### config.mk
export PLATFORM = asap7
export DESIGN_NAME = ramp_gen
export DESIGN_NICKNAME = d
export VERILOG_FILES = /design/src/rtl/ramp_pkg.sv /design/src/rtl/ramp_gen_edge_det.sv /design/src/rtl/ramp_gen.sv
export SDC_FILE = /design/constraint.sdc
export NUM_CORES = 1
export LEC_CHECK = 0
export BUFFER_PORTS_ARGS = -buffer_cell BUFx2_ASAP7_75t_R
export CORE_MARGIN = 1.5
export CORE_UTILIZATION = 55
export CORNER = BC
export DETAILED_ROUTE_END_ITERATION = 7
export GPL_TIMING_DRIVEN = 0
export PLACE_DENSITY = 0.87
export SYNTH_ARGS = -nofsm -noshare
export SYNTH_HDL_FRONTEND = slang
export SYNTH_SLANG_ARGS = --single-unit
### constraint.sdc
# times in ps, capacitances in fF
create_clock -name clk -period 370 [get_ports clk]
set_clock_uncertainty 20 [all_clocks]
set_input_delay 18.5 -clock clk [delete_from_list [all_inputs] [get_ports clk]]
set_output_delay 18.5 -clock clk [all_outputs]
set_load 0.5 [all_outputs]
### src/rtl/ramp_pkg.sv
// Shared encodings for the ramp generator: mode codes, step-select codes and
// the step-select helper used by the ramp datapath.
package ramp_pkg;

  localparam logic [1:0] MODE_WRAP_UP   = 2'b00;
  localparam logic [1:0] MODE_SAT_UP    = 2'b01;
  localparam logic [1:0] MODE_TRIANGLE  = 2'b10;
  localparam logic [1:0] MODE_WRAP_DOWN = 2'b11;

  localparam logic [1:0] Y_ZERO  = 2'b00;
  localparam logic [1:0] Y_STEP1 = 2'b01;
  localparam logic [1:0] Y_STEP2 = 2'b10;
  localparam logic [1:0] Y_STEP3 = 2'b11;

  function automatic logic [31:0] step_sel(input logic [1:0] y,
                                           input logic [31:0] s1,
                                           input logic [31:0] s2,
                                           input logic [31:0] s3);
    case (y)
      Y_STEP1: return s1;
      Y_STEP2: return s2;
      Y_STEP3: return s3;
      default: return 32'd0;
    endcase
  endfunction

endpackage

### src/rtl/ramp_gen_edge_det.sv
// Rising-edge detector for the delta tick. After reset it stays disarmed until
// the input has been seen low, so a level held through reset never fires.
module edge_det (
  input  logic clk,
  input  logic rst_n,
  input  logic in,
  output logic rise
);

  logic r_q;
  logic r_armed;

  always_ff @(posedge clk or negedge rst_n) begin
    if (!rst_n) begin
      r_q     <= 1'b0;
      r_armed <= 1'b0;
    end else begin
      r_q <= in;
      if (!in) r_armed <= 1'b1;
    end
  end

  assign rise = in & ~r_q & r_armed;

endmodule

### src/rtl/ramp_gen.sv
// Multi-mode ramp generator: steps the output code once per delta rising edge
// in wrap-up, saturate-up, triangle or wrap-down mode, flagging wraps and saturation.
module ramp_gen
  import ramp_pkg::*;
#(
  parameter int WIDTH   = 12,
  parameter int MAX_VAL = 4095,
  parameter int STEP1   = 1,
  parameter int STEP2   = 16,
  parameter int STEP3   = 1290
) (
  input  logic             clk,
  input  logic             rst_n,
  input  logic             ramp_enb,
  input  logic [1:0]       Y,
  input  logic [1:0]       mode,
  input  logic             delta,
  output logic [WIDTH-1:0] out,
  output logic             dir,
  output logic             wrap_pulse,
  output logic             sat
);

  localparam int W1 = WIDTH + 1;
  localparam logic [W1-1:0]    LP_MAX   = W1'(MAX_VAL);
  localparam logic [W1-1:0]    LP_TOP   = W1'(MAX_VAL + 1);
  localparam logic [WIDTH-1:0] LP_MAX_W = WIDTH'(MAX_VAL);

  logic [WIDTH-1:0] r_out;
  logic             r_dir;
  logic             r_tri;
  logic             r_wrap;
  logic             r_sat;

  logic             w_tick;
  logic [W1-1:0]    w_step;
  logic [W1-1:0]    w_cur;
  logic [W1-1:0]    w_sum;
  logic [WIDTH-1:0] w_out_n;
  logic             w_tri_n;
  logic             w_dir_n;
  logic             w_wrap_n;
  logic             w_sat_n;

  edge_det u_edge_det (
    .clk  (clk),
    .rst_n(rst_n),
    .in   (delta),
    .rise (w_tick)
  );

  assign w_step = W1'(step_sel(Y, 32'(STEP1), 32'(STEP2), 32'(STEP3)));
  assign w_cur  = W1'(r_out);
  assign w_sum  = w_cur + w_step;

  always_comb begin
    w_out_n  = r_out;
    // Triangle direction restarts upward whenever triangle mode is (re)entered.
    w_tri_n  = (mode == MODE_TRIANGLE) ? r_tri : 1'b0;
    w_wrap_n = 1'b0;
    if (w_tick && (w_step != '0)) begin
      case (mode)
        MODE_WRAP_UP: begin
          if (w_sum > LP_MAX) begin
            w_out_n  = WIDTH'(w_sum - LP_TOP);
            w_wrap_n = 1'b1;
          end else begin
            w_out_n = WIDTH'(w_sum);
          end
        end
        MODE_SAT_UP: w_out_n = (w_sum > LP_MAX) ? LP_MAX_W : WIDTH'(w_sum);
        MODE_TRIANGLE: begin
          if (!w_tri_n) begin
            if (w_sum >= LP_MAX) begin
              w_out_n = LP_MAX_W;
              w_tri_n = 1'b1;
            end else begin
              w_out_n = WIDTH'(w_sum);
            end
          end else if (w_cur <= w_step) begin
            w_out_n  = '0;
            w_tri_n  = 1'b0;
            w_wrap_n = 1'b1;
          end else begin
            w_out_n = WIDTH'(w_cur - w_step);
          end
        end
        default: begin
          if (w_cur >= w_step) begin
            w_out_n = WIDTH'(w_cur - w_step);
          end else begin
            w_out_n  = WIDTH'(w_cur + LP_TOP - w_step);
            w_wrap_n = 1'b1;
          end
        end
      endcase
    end
    w_dir_n = (mode == MODE_TRIANGLE) ? w_tri_n : (mode == MODE_WRAP_DOWN);
    w_sat_n = (mode == MODE_SAT_UP) && (w_out_n == LP_MAX_W);
  end

  always_ff @(posedge clk or negedge rst_n) begin
    if (!rst_n) begin
      r_out  <= '0;
      r_dir  <= 1'b0;
      r_tri  <= 1'b0;
      r_wrap <= 1'b0;
      r_sat  <= 1'b0;
    end else if (!ramp_enb) begin
      r_out  <= '0;
      r_dir  <= 1'b0;
      r_tri  <= 1'b0;
      r_wrap <= 1'b0;
      r_sat  <= 1'b0;
    end else begin
      r_out  <= w_out_n;
      r_dir  <= w_dir_n;
      r_tri  <= w_tri_n;
      r_wrap <= w_wrap_n;
      r_sat  <= w_sat_n;
    end
  end

  assign out        = r_out;
  assign dir        = r_dir;
  assign wrap_pulse = r_wrap;
  assign sat        = r_sat;

endmodule
==> impl_summary.log, run 1 <==
INFO  metric power.density = between 5000 and 6000 nW/um^2
INFO  metric finalWorstSetupSlack = ~7.0 ps
INFO  metric synth_top_cells_by_area = DFFASRHQNx1_ASAP7_75t_R, AND3x1_ASAP7_75t_R, AO21x1_ASAP7_75t_R
INFO  metric total_gr_overflow = 0
INFO  metric max-slew-margin-rel = just over 80%
INFO  metric cts-root-to-sink-buffers = 2
INFO  metric finalNonFillerCells = 398
INFO  metric seq_power_share = between 20% and 30%
INFO  metric grt_pass1_wl = 1290 um
INFO  metric routed_via_density = 7.52
INFO  metric wire_length_per_cell = between 2 and 2.5 um
INFO  metric wirelength_m2 = 251 um
INFO  metric syn_inst = 286
INFO  metric die_outline_width = 10.9 um
INFO  metric vdd.ir_drop.worst = 1.95 mV
INFO  metric synth-warning-count = 1
INFO  metric cellInternalPower = around 130 uW
INFO  metric timing.final.crit_period = 363 ps
INFO  metric m4_wirelength = ~120 um
INFO  metric power.static_leakage = 24.4 nW
INFO  metric postSynthRegisterBits = 18
INFO  metric setup_repair_after_global_routing_missed_its_margin = false
INFO  metric start_util = 57.9%
INFO  metric net-switching-power = 95.4 uW
INFO  metric drt-initial-drc-count = ~100
INFO  metric dr.max_layer_used = M5
INFO  metric ys_types = 42
INFO  metric routed_wirelength = 815 um
INFO  metric p_sw_share = 41.6%
INFO  metric boundaryPins = 23
INFO  metric grt_pass1_vias = 2652
INFO  metric num_vias = 2993
INFO  metric hp-class = in2async
INFO  metric finalSetupViolations = 0
INFO  metric drv.max_cap_violation_count = 0
INFO  metric setup.worst_path.start_class = flop
INFO  metric finalCritPeriodShare = slightly below 100%
INFO  metric clkTransAtPathRegs = 26 ps
INFO  metric insertedDiodeCount = 0
INFO  metric ys_async_sr_fraction = 100%
INFO  metric synth_area_per_cell = 0.120 um^2
INFO  metric timing.critical_path.required = 372 ps
INFO  metric detailed_place.area = about 38 um^2
INFO  metric reg_to_reg_critical_path_startpoint = out[4]
INFO  metric cts-buffers-inserted = 3
INFO  metric core_area = approximately 60 um^2
INFO  metric die-height = roughly 11 um
INFO  metric max_freq = 2760 MHz
INFO  metric ant_nets = 0
INFO  metric grt_max_degree = 19
INFO  metric clock_latency = 35 ps
INFO  metric fp.dieArea = 119 um^2
INFO  metric timing_hold_violations_final = 0
INFO  metric port_buffers = 20
INFO  metric power.clock.fraction = 20.9%
INFO  metric run_status = completed
INFO  metric report.final.slew_viol_count = 0
INFO  metric row_count = 28
INFO  metric synth_top_area_share = 19.9%
INFO  metric ctsRootBufferMaster = BUFx2_ASAP7_75t_R
INFO  metric clock_tree_from_tritoncts = built
INFO  metric synthesized_cell_area = between 30 and 40 um^2
INFO  metric pwr-share-comb = 55.8%
INFO  metric dr.pass1.iters = 4
INFO  metric flow.area_growth_from_synthesis = 16.1%
INFO  metric dpl.hpwl = 642 um
INFO  metric finalSetupTns = 0 ps
INFO  metric place.detailed.instances = around 380
INFO  metric worstSetupPathType = reg2reg
INFO  metric critical_path_arrival = roughly 370 ps
INFO  metric nets = 355
INFO  metric timing.critical_path.fanout_max = 10
INFO  metric route.detailed.drc = 0
INFO  metric worst_pin_slew = 59.2 ps
INFO  metric design_power_total = 229 uW
INFO  metric m3WireLength = roughly 430 um
INFO  metric finish.utilization = approximately two thirds
INFO  metric synth_sequential_area_ratio = 19.9%
INFO  metric synth_largest_area_cell = DFFASRHQNx1_ASAP7_75t_R
INFO  metric fin_worst_hold_slack = between 1 and 1.5 ps
INFO  metric stdcell_area = 39.8 um^2
INFO  metric cts_sinks = 18
INFO  metric post-place-ws = -7.69 ps
INFO  metric postSynth.topFlopCell = DFFASRHQNx1_ASAP7_75t_R
INFO  metric gp_congestion = 0.597
INFO  metric cts.htree.levels = 1
INFO  metric post_route_cells_drive_above_1_share = 40.4%
INFO  metric critPathCaptureType = flop
INFO  metric track_usage = between 8 and 9%
INFO  metric crit_start = out[4]
flip-flops by register name, indices dropped and copies added (netlist names):
signal              count
dir                     1
out                    12
r_tri                   1
sat                     1
u_edge_det.r_armed      1
u_edge_det.r_q          1
wrap_pulse              1
layout by cell type (no fill, tap or decap), types with 12 or more instances in the layout:
| cell | count |
|---|---|
| AND4x1_ASAP7_75t_R | 12 |
| DFFASRHQNx1_ASAP7_75t_R | 18 |
| INVx1_ASAP7_75t_R | 24 |
| AND2x2_ASAP7_75t_R | 18 |
| OR2x2_ASAP7_75t_R | 12 |
| TIEHIx1_ASAP7_75t_R | 18 |
| AND3x1_ASAP7_75t_R | 19 |
| AO21x1_ASAP7_75t_R | 19 |
| BUFx2_ASAP7_75t_R | 46 |
| OR3x1_ASAP7_75t_R | 14 |
| NAND2x1_ASAP7_75t_R | 19 |
cells by family after synthesis:
logic type | count (synthesis) | share of synthesized area (%)
AO/OA/AOI/OAI | 80 | 28.9
AND/OR/NAND/NOR | 121 | 33.6
buffers and inverters | 50 | 9.36
adder cells (fa/ha/maj) | 4 | 2.38
XOR/XNOR | 12 | 5.70
flip-flops | 18 | 19.9
other | 1 | 0.128
path summary, 6_finish.rpt:
path                       cells past startpoint  slack, ps                  to
min in group clk                               4          2              out[8]
max reg2reg                                   13          7               r_tri
min                                            4          1              out[0]
min reg2reg                                    1         16  u_edge_det.r_armed
max in group asynchronous                      4        313             out[10]
max                                           13          7               r_tri
cell usage after synthesis, types with 5 or more instances:
cell and count:
OAI21x1_ASAP7_75t_R 6, AND4x1_ASAP7_75t_R 13, OA22x2_ASAP7_75t_R 8, AO22x1_ASAP7_75t_R 7, DFFASRHQNx1_ASAP7_75t_R 18, AO21x1_ASAP7_75t_R 19
NAND2x1_ASAP7_75t_R 19, OA21x2_ASAP7_75t_R 8, OR3x1_ASAP7_75t_R 14, NOR2x1_ASAP7_75t_R 6, BUFx3_ASAP7_75t_R 5, OR4x1_ASAP7_75t_R 6
INVx1_ASAP7_75t_R 25, AND2x2_ASAP7_75t_R 18, OR2x2_ASAP7_75t_R 12, BUFx2_ASAP7_75t_R 12, OA211x2_ASAP7_75t_R 6, INVx2_ASAP7_75t_R 5
XNOR2x2_ASAP7_75t_R 9, AO32x1_ASAP7_75t_R 5, AO221x1_ASAP7_75t_R 7, AND3x1_ASAP7_75t_R 19
repair_timing:
action,in CTS,in global routing
setup buffers,2,2
gates cloned,0,0
pin swaps,1,1
setup endpoints to repair,2,2
resized for setup,0,4
hold buffers,10,1
hold endpoints to repair,26,1
worst max-delay path: stages (launching register included):
cell                     delay (ps)
DFFASRHQNx1_ASAP7_75t_R          49
BUFx6f_ASAP7_75t_R               19
INVx2_ASAP7_75t_R                11
OA211x2_ASAP7_75t_R              29
OR4x1_ASAP7_75t_R                30
AND4x2_ASAP7_75t_R               19
FAx1_ASAP7_75t_R                 19
XNOR2x2_ASAP7_75t_R              30
OR5x1_ASAP7_75t_R                33
INVx1_ASAP7_75t_R                 7
AND5x1_ASAP7_75t_R               29
AO21x1_ASAP7_75t_R               15
AO32x1_ASAP7_75t_R               21
AND2x2_ASAP7_75t_R               16
power by group through the flow:
stage	combinational (mW)	sequential (mW)	clock [mW]
2_1_floorplan	0.104	0.0548	0
3_3_place_gp	0.120	0.0554	0
3_5_place_dp	0.121	0.0555	0
4_1_cts	0.125	0.0532	0.0479
5_1_grt	0.133	0.0536	0.0498
6_report	0.128	0.0534	0.0479
per-layer routing:
layer | vias to the layer above | track usage (%)
M2 | 1577 | 17.9
M5 | 0 | 1.27
M7 | - | 0
M1 | 1123 | -
M6 | 0 | 0
M3 | 270 | 17.6
M4 | 23 | 2.26
cell type report:
cell class,count,area (um^2)
buffer,19,1.84
clock buffer,4,0.394
timing repair buffer,35,2.61
sequential,18,6.82
fill,334,19.4
inverter,31,1.50
tie,18,0.787
tap,56,1.63
multi-input combinational,217,24.2
Power figures use the tool's default switching activity.
==> inputs of run 2 (changes only) <==
--- a/config.mk
+++ b/config.mk
@@ -11,7 +11,8 @@
 export CORNER = BC
 export DETAILED_ROUTE_END_ITERATION = 7
 export GPL_TIMING_DRIVEN = 0
-export PLACE_DENSITY = 0.87
+export PLACE_DENSITY = 0.88
 export SYNTH_ARGS = -nofsm -noshare
 export SYNTH_HDL_FRONTEND = slang
 export SYNTH_SLANG_ARGS = --single-unit
+export TNS_END_PERCENT = 30
==> impl_summary.log, run 2 (synthesized netlist as in run 1, its figures left out) <==
INFO  metric run_status = completed
INFO  metric drv.max_cap_violation_count = 0
INFO  metric gp_congestion = 0.611
INFO  metric cts-root-to-sink-buffers = 2
INFO  metric post_route_cells_drive_above_1_share = 40.7%
INFO  metric grt_pass1_wl = 1360 um
INFO  metric mostFrequentLayoutCell = BUFx2_ASAP7_75t_R
INFO  metric timing.final.crit_period = between 300 and 400 ps
INFO  metric worstSetupPathType = reg2reg
INFO  metric die-height = between 10 and 15 um
INFO  metric dpl.hpwl = 655 um
INFO  metric timing.critical_path.fanout_max = 10
INFO  metric clock_latency = 35 ps
INFO  metric track_usage = ~8.6%
INFO  metric report.final.slew_viol_count = 0
INFO  metric finalSetupTns = 0 ps
INFO  metric hp-class = in2async
INFO  metric post-place-ws = -10.1 ps
INFO  metric crit_start = out[4]
INFO  metric routed_wirelength = between 800 and 900 um
INFO  metric reg_to_reg_critical_path_startpoint = out[4]
INFO  metric critPathCaptureType = flop
INFO  metric fin_worst_hold_slack = 0.0525 ps
INFO  metric setup.worst_path.start_class = flop
INFO  metric insertedDiodeCount = 0
INFO  metric power.density = 5790 nW/um^2
INFO  metric dr.pass1.iters = 4
INFO  metric drt-initial-drc-count = 97
INFO  metric route.detailed.drc = 0
INFO  metric power.static_leakage = between 20 and 25 nW
INFO  metric critical_path_arrival = roughly 360 ps
INFO  metric max-slew-margin-rel = about four fifths
INFO  metric routed_via_density = just under 8
INFO  metric max_freq = 2770 MHz
INFO  metric number_of_flip_flops_under_the_largest_register_name = 12
INFO  metric die_outline_width = 10.9 um
INFO  metric timing.reg2reg.worst_path_depth = 13
INFO  metric ant_nets = 0
INFO  metric start_util = 57.9%
INFO  metric worst_pin_slew = ~61 ps
INFO  metric cts-buffers-inserted = 3
INFO  metric worstReg2RegEnd = r_tri
INFO  metric flow.area_growth_from_synthesis = 16.7%
INFO  metric clock_tree_from_tritoncts = built
INFO  metric finalNonFillerCells = 400
INFO  metric place.detailed.instances = 379
INFO  metric port_buffers = 20
INFO  metric finalSetupViolations = 0
INFO  metric total_gr_overflow = 0
INFO  metric cts.htree.levels = 1
INFO  metric finish.utilization = approximately two thirds
INFO  metric boundaryPins = 23
INFO  metric timing_hold_violations_final = 0
INFO  metric ctsRootBufferMaster = BUFx2_ASAP7_75t_R
INFO  metric vdd.ir_drop.worst = 1.60 mV
INFO  metric timing.critical_path.required = 373 ps
INFO  metric clkTransAtPathRegs = 26 ps
INFO  metric nets = 357
INFO  metric n_fill_cell = roughly 330
INFO  metric grt_max_degree = 19
INFO  metric cts_sinks = 18
INFO  metric core_area = slightly below 60 um^2
INFO  metric layout_common_cells = BUFx2_ASAP7_75t_R, INVx1_ASAP7_75t_R, AND3x1_ASAP7_75t_R, AO21x1_ASAP7_75t_R, NAND2x1_ASAP7_75t_R
INFO  metric grt_pass1_vias = 2728
INFO  metric timing.critical_path.to = r_tri
INFO  metric num_vias = 3124
INFO  metric row_count = 28
INFO  metric finalWorstSetupSlack = 9.16 ps
INFO  metric wire_length_per_cell = roughly 2.2 um
INFO  metric finalCritPeriodShare = 97.5%
INFO  metric r2r_setup_slack = 9 ps
INFO  metric fp.dieArea = 119 um^2
-- run 2: timing repair --
action | CTS | global route
hold buffers | 10 | 0
gates resized for setup | 1 | 3
setup buffers | 2 | 5
hold endpoints to repair | 26 | 0
cloned | 0 | 0
pin swaps | 1 | 3
endpoints found under the setup margin | 2 | 2
-- run 2: power breakdown --
| group | internal [mW] | total [mW] | switching [mW] |
|---|---|---|---|
| Clock | 0.0232 | 0.0480 | 0.0248 |
| Sequential | 0.0506 | 0.0534 | 0.00285 |
| Combinational | 0.0608 | 0.130 | 0.0693 |
-- run 2: per-stage QoR --
step	total power, mW	instance area (um^2)
global placement	0.175	38.1
detailed placement	0.177	38.1
finish	0.232	40.0
global route	0.238	40.0
floorplan	0.159	35.0
CTS	0.227	39.5
-- run 2: final cells by class --
| class | instances | area [um^2] | share of cell area (%) |
|---|---|---|---|
| multi-input combinational | 217 | 24.2 | 60.5 |
| sequential | 18 | 6.82 | 17.1 |
| timing repair buffer | 37 | 2.80 | 7.00 |
| buffer | 19 | 1.84 | 4.60 |
| tap | 56 | 1.63 | 4.08 |
| inverter | 31 | 1.50 | 3.76 |
| tie | 18 | 0.787 | 1.97 |
| clock buffer | 4 | 0.394 | 0.985 |
-- run 2: worst min-delay path by stage --
stage                from              to  slack, ps  cells past startpoint
global route        delta  u_edge_det.r_q        0.3                      4
detailed placement  delta  u_edge_det.r_q          4                      1
finish              rst_n         out[11]       0.05                      4
CTS                 delta  u_edge_det.r_q        0.7                      4
floorplan           rst_n             dir        -18                      0
global placement    delta  u_edge_det.r_q          4                      1
-- run 2: worst max-delay path, cell delays in order (launching register included) --
cell	delay [ps]
DFFASRHQNx1_ASAP7_75t_R	48
BUFx6f_ASAP7_75t_R	19
INVx2_ASAP7_75t_R	11
OA211x2_ASAP7_75t_R	30
OR4x1_ASAP7_75t_R	29
AND4x2_ASAP7_75t_R	19
FAx1_ASAP7_75t_R	20
XNOR2x2_ASAP7_75t_R	30
OR5x1_ASAP7_75t_R	33
INVx1_ASAP7_75t_R	7
AND5x1_ASAP7_75t_R	30
AO21x1_ASAP7_75t_R	16
AO32x1_ASAP7_75t_R	20
AND2x2_ASAP7_75t_R	16
-- run 2: layer usage --
layer / part of all wire (%) / vias to the layer above / wire [um] / track usage [%]
M1: - / 1125 / - / -
M2: 30 / 1634 / 264 / 18.6
M3: 51 / 325 / 441 / 18.7
M4: 15 / 40 / 133 / 2.36
M5: 3.2 / 0 / 28 / 1.65
M6: 0 / 0 / 0 / 0
M7: 0 / - / 0 / 0
==> inputs of run 3 (changes only) <==
--- a/config.mk
+++ b/config.mk
@@ -7,11 +7,11 @@
 export LEC_CHECK = 0
 export BUFFER_PORTS_ARGS = -buffer_cell BUFx2_ASAP7_75t_R
 export CORE_MARGIN = 1.5
-export CORE_UTILIZATION = 55
+export CORE_UTILIZATION = 65
 export CORNER = BC
 export DETAILED_ROUTE_END_ITERATION = 7
 export GPL_TIMING_DRIVEN = 0
-export PLACE_DENSITY = 0.88
+export PLACE_DENSITY = 0.95
 export SYNTH_ARGS = -nofsm -noshare
 export SYNTH_HDL_FRONTEND = slang
 export SYNTH_SLANG_ARGS = --single-unit
==> constraint.sdc (replaced) <==
# times in ps, capacitances in fF
create_clock -name clk -period 450 [get_ports clk]
set_clock_uncertainty 20 [all_clocks]
set_input_delay 22.5 -clock clk [delete_from_list [all_inputs] [get_ports clk]]
set_output_delay 22.5 -clock clk [all_outputs]
set_load 0.5 [all_outputs]
==> impl_summary.log, run 3 (synthesized netlist as in run 1, its figures left out) <==
INFO  metric run_status = completed
INFO  metric postCtsSetupRepairBufs = 0
INFO  metric critPathCaptureType = flop
INFO  metric report.final.slew_viol_count = 0
INFO  metric timing.critical_path.fanout_max = 10
INFO  metric port_buffers = 20
INFO  metric pwr-share-comb = 59.4%
INFO  metric ctsRootBufferMaster = BUFx2_ASAP7_75t_R
INFO  metric cts-buffers-inserted = 3
INFO  metric num_vias = 3113
INFO  metric core_area = about 51 um^2
INFO  metric total_gr_overflow = 0
INFO  metric row_count = 26
INFO  metric dpl.hpwl = 671 um
INFO  metric cts_sinks = 18
INFO  metric timing.critical_path.required = around 450 ps
INFO  metric wire_length_per_cell = 2.21 um
INFO  metric max_freq = ~2500 MHz
INFO  metric hp-class = in2reg
INFO  metric grt_max_degree = 19
INFO  metric critical_path_arrival = 394 ps
INFO  metric grt_pass1_wl = 1340 um
INFO  metric drv.max_cap_violation_count = 0
INFO  metric p_sw_share = 43.9%
INFO  metric setup.worst_path.start_class = flop
INFO  metric grt_pass1_vias = about 2800
INFO  metric finalSetupViolations = 0
INFO  metric die-height = 10.3 um
INFO  metric timing.final.crit_period = 393 ps
INFO  metric die_outline_width = roughly 10 um
INFO  metric seq_power_share = 25.3%
INFO  metric nets = ~350
INFO  metric worst_pin_slew = between 50 and 60 ps
INFO  metric dr.pass1.iters = 4
INFO  metric clkTransAtPathRegs = 22 ps
INFO  metric clock_tree_from_tritoncts = built
INFO  metric mostFrequentLayoutCell = BUFx2_ASAP7_75t_R
INFO  metric power.density = 4510 nW/um^2
INFO  metric net-switching-power = 77.0 uW
INFO  metric fin_worst_hold_slack = about 1.1 ps
INFO  metric insertedDiodeCount = 0
INFO  metric fp.dieArea = 105 um^2
INFO  metric cts.htree.levels = 1
INFO  metric vdd.ir_drop.worst = 1.25 mV
INFO  metric post_route_cells_drive_above_1_share = around two fifths
INFO  metric finalCritPeriodShare = 87.3%
INFO  metric routed_wirelength = 855 um
INFO  metric timing_hold_violations_final = 0
INFO  metric start_util = 67.5%
INFO  metric power.clock.fraction = 15.3%
INFO  metric max-slew-margin-rel = roughly four fifths
INFO  metric finalSetupTns = 0 ps
INFO  metric cts-root-to-sink-buffers = 2
INFO  metric number_of_flip_flops_under_the_largest_register_name = 12
INFO  metric power.static_leakage = 23.4 nW
INFO  metric boundaryPins = 23
INFO  metric cellInternalPower = 98.4 uW
INFO  metric worstSetupPathType = reg2reg
INFO  metric gp_congestion = 0.584
INFO  metric clock_latency = 33 ps
INFO  metric layout_common_cells = BUFx2_ASAP7_75t_R, INVx1_ASAP7_75t_R, AND3x1_ASAP7_75t_R, AO21x1_ASAP7_75t_R, NAND2x1_ASAP7_75t_R
INFO  metric ant_nets = 0
INFO  metric route.detailed.drc = 0
INFO  metric routed_via_density = 8.04
INFO  metric flow.area_growth_from_synthesis = 13.4%
INFO  metric track_usage = a little under a tenth
INFO  metric setup_repair_after_global_routing_missed_its_margin = false
INFO  metric drt-initial-drc-count = 103
-- run 3: cell types whose count changed in the layout (fill, tap and decap cells not counted), sizes merged --
cell	change
BUF	-9
-- run 3: final timing paths --
path | from | endpoint | slack, ps | cells past startpoint
max reg2reg | out[3] | r_tri | 57 | 13
min in group asynchronous | rst_n | u_edge_det.r_armed | 7 | 4
min | mode[1] | dir | 1 | 3
max in group asynchronous | rst_n | out[5] | 388 | 4
min reg2reg | u_edge_det.r_armed | u_edge_det.r_armed | 17 | 1
max | out[3] | r_tri | 57 | 13
-- run 3: worst max-delay path, cell delays in order (launching register included) --
cell and delay (ps):
DFFASRHQNx1_ASAP7_75t_R 59, BUFx3_ASAP7_75t_R 26, INVx2_ASAP7_75t_R 14, OA211x2_ASAP7_75t_R 27, OR4x1_ASAP7_75t_R 33, AND4x1_ASAP7_75t_R 22, FAx1_ASAP7_75t_R 21, XNOR2x2_ASAP7_75t_R 30
OR5x1_ASAP7_75t_R 33, INVx1_ASAP7_75t_R 8, AND5x1_ASAP7_75t_R 29, AO21x1_ASAP7_75t_R 15, AO32x1_ASAP7_75t_R 21, AND2x2_ASAP7_75t_R 16
-- run 3: what timing repair did --
action,in CTS,in global routing
hold buffers,9,0
gates resized for setup,0,0
endpoints found under the hold margin,26,0
-- run 3: layer usage --
metal	global-route usage [%]	vias to the layer above	share of wire [%]	routed length, um
M1	-	1107	-	-
M2	19.4	1641	29	244
M3	20.8	311	53	450
M4	3.01	52	15	128
M5	2.50	2	3.6	31
M6	0	0	0	0
M7	0	-	0	0
-- run 3: cell type report --
class | count | area [um^2]
tie cells | 18 | 0.787
fillers | 240 | 11.9
well taps | 52 | 1.52
clock buffers | 3 | 0.219
repair buffers | 29 | 2.11
plain buffers | 19 | 1.72
inverters | 31 | 1.49
flip-flops and latches | 18 | 6.82
multi-input cells | 217 | 24.2
-- run 3: power groups by stage --
stage / combinational [mW] / sequential (mW) / clock (mW)
after floorplan: 0.0853 / 0.0451 / 0
after global placement: 0.0986 / 0.0456 / 0
after detailed placement: 0.101 / 0.0456 / 0
after CTS: 0.102 / 0.0444 / 0.0263
after global routing: 0.107 / 0.0446 / 0.0279
final: 0.104 / 0.0444 / 0.0268
-- run 3: per-stage QoR --
step	area, um^2	total power, mW	setup WS (ps)	cells	utilization, %
finish	38.9	0.175	57.1	387	76.5
global route	38.9	0.179	55.1	387	76.5
CTS	38.9	0.173	65.1	387	76.5
detailed placement	38.0	0.146	69.0	375	74.8
global placement	38.0	0.144	74.0	375	74.8
floorplan	35.0	0.130	93.2	303	-
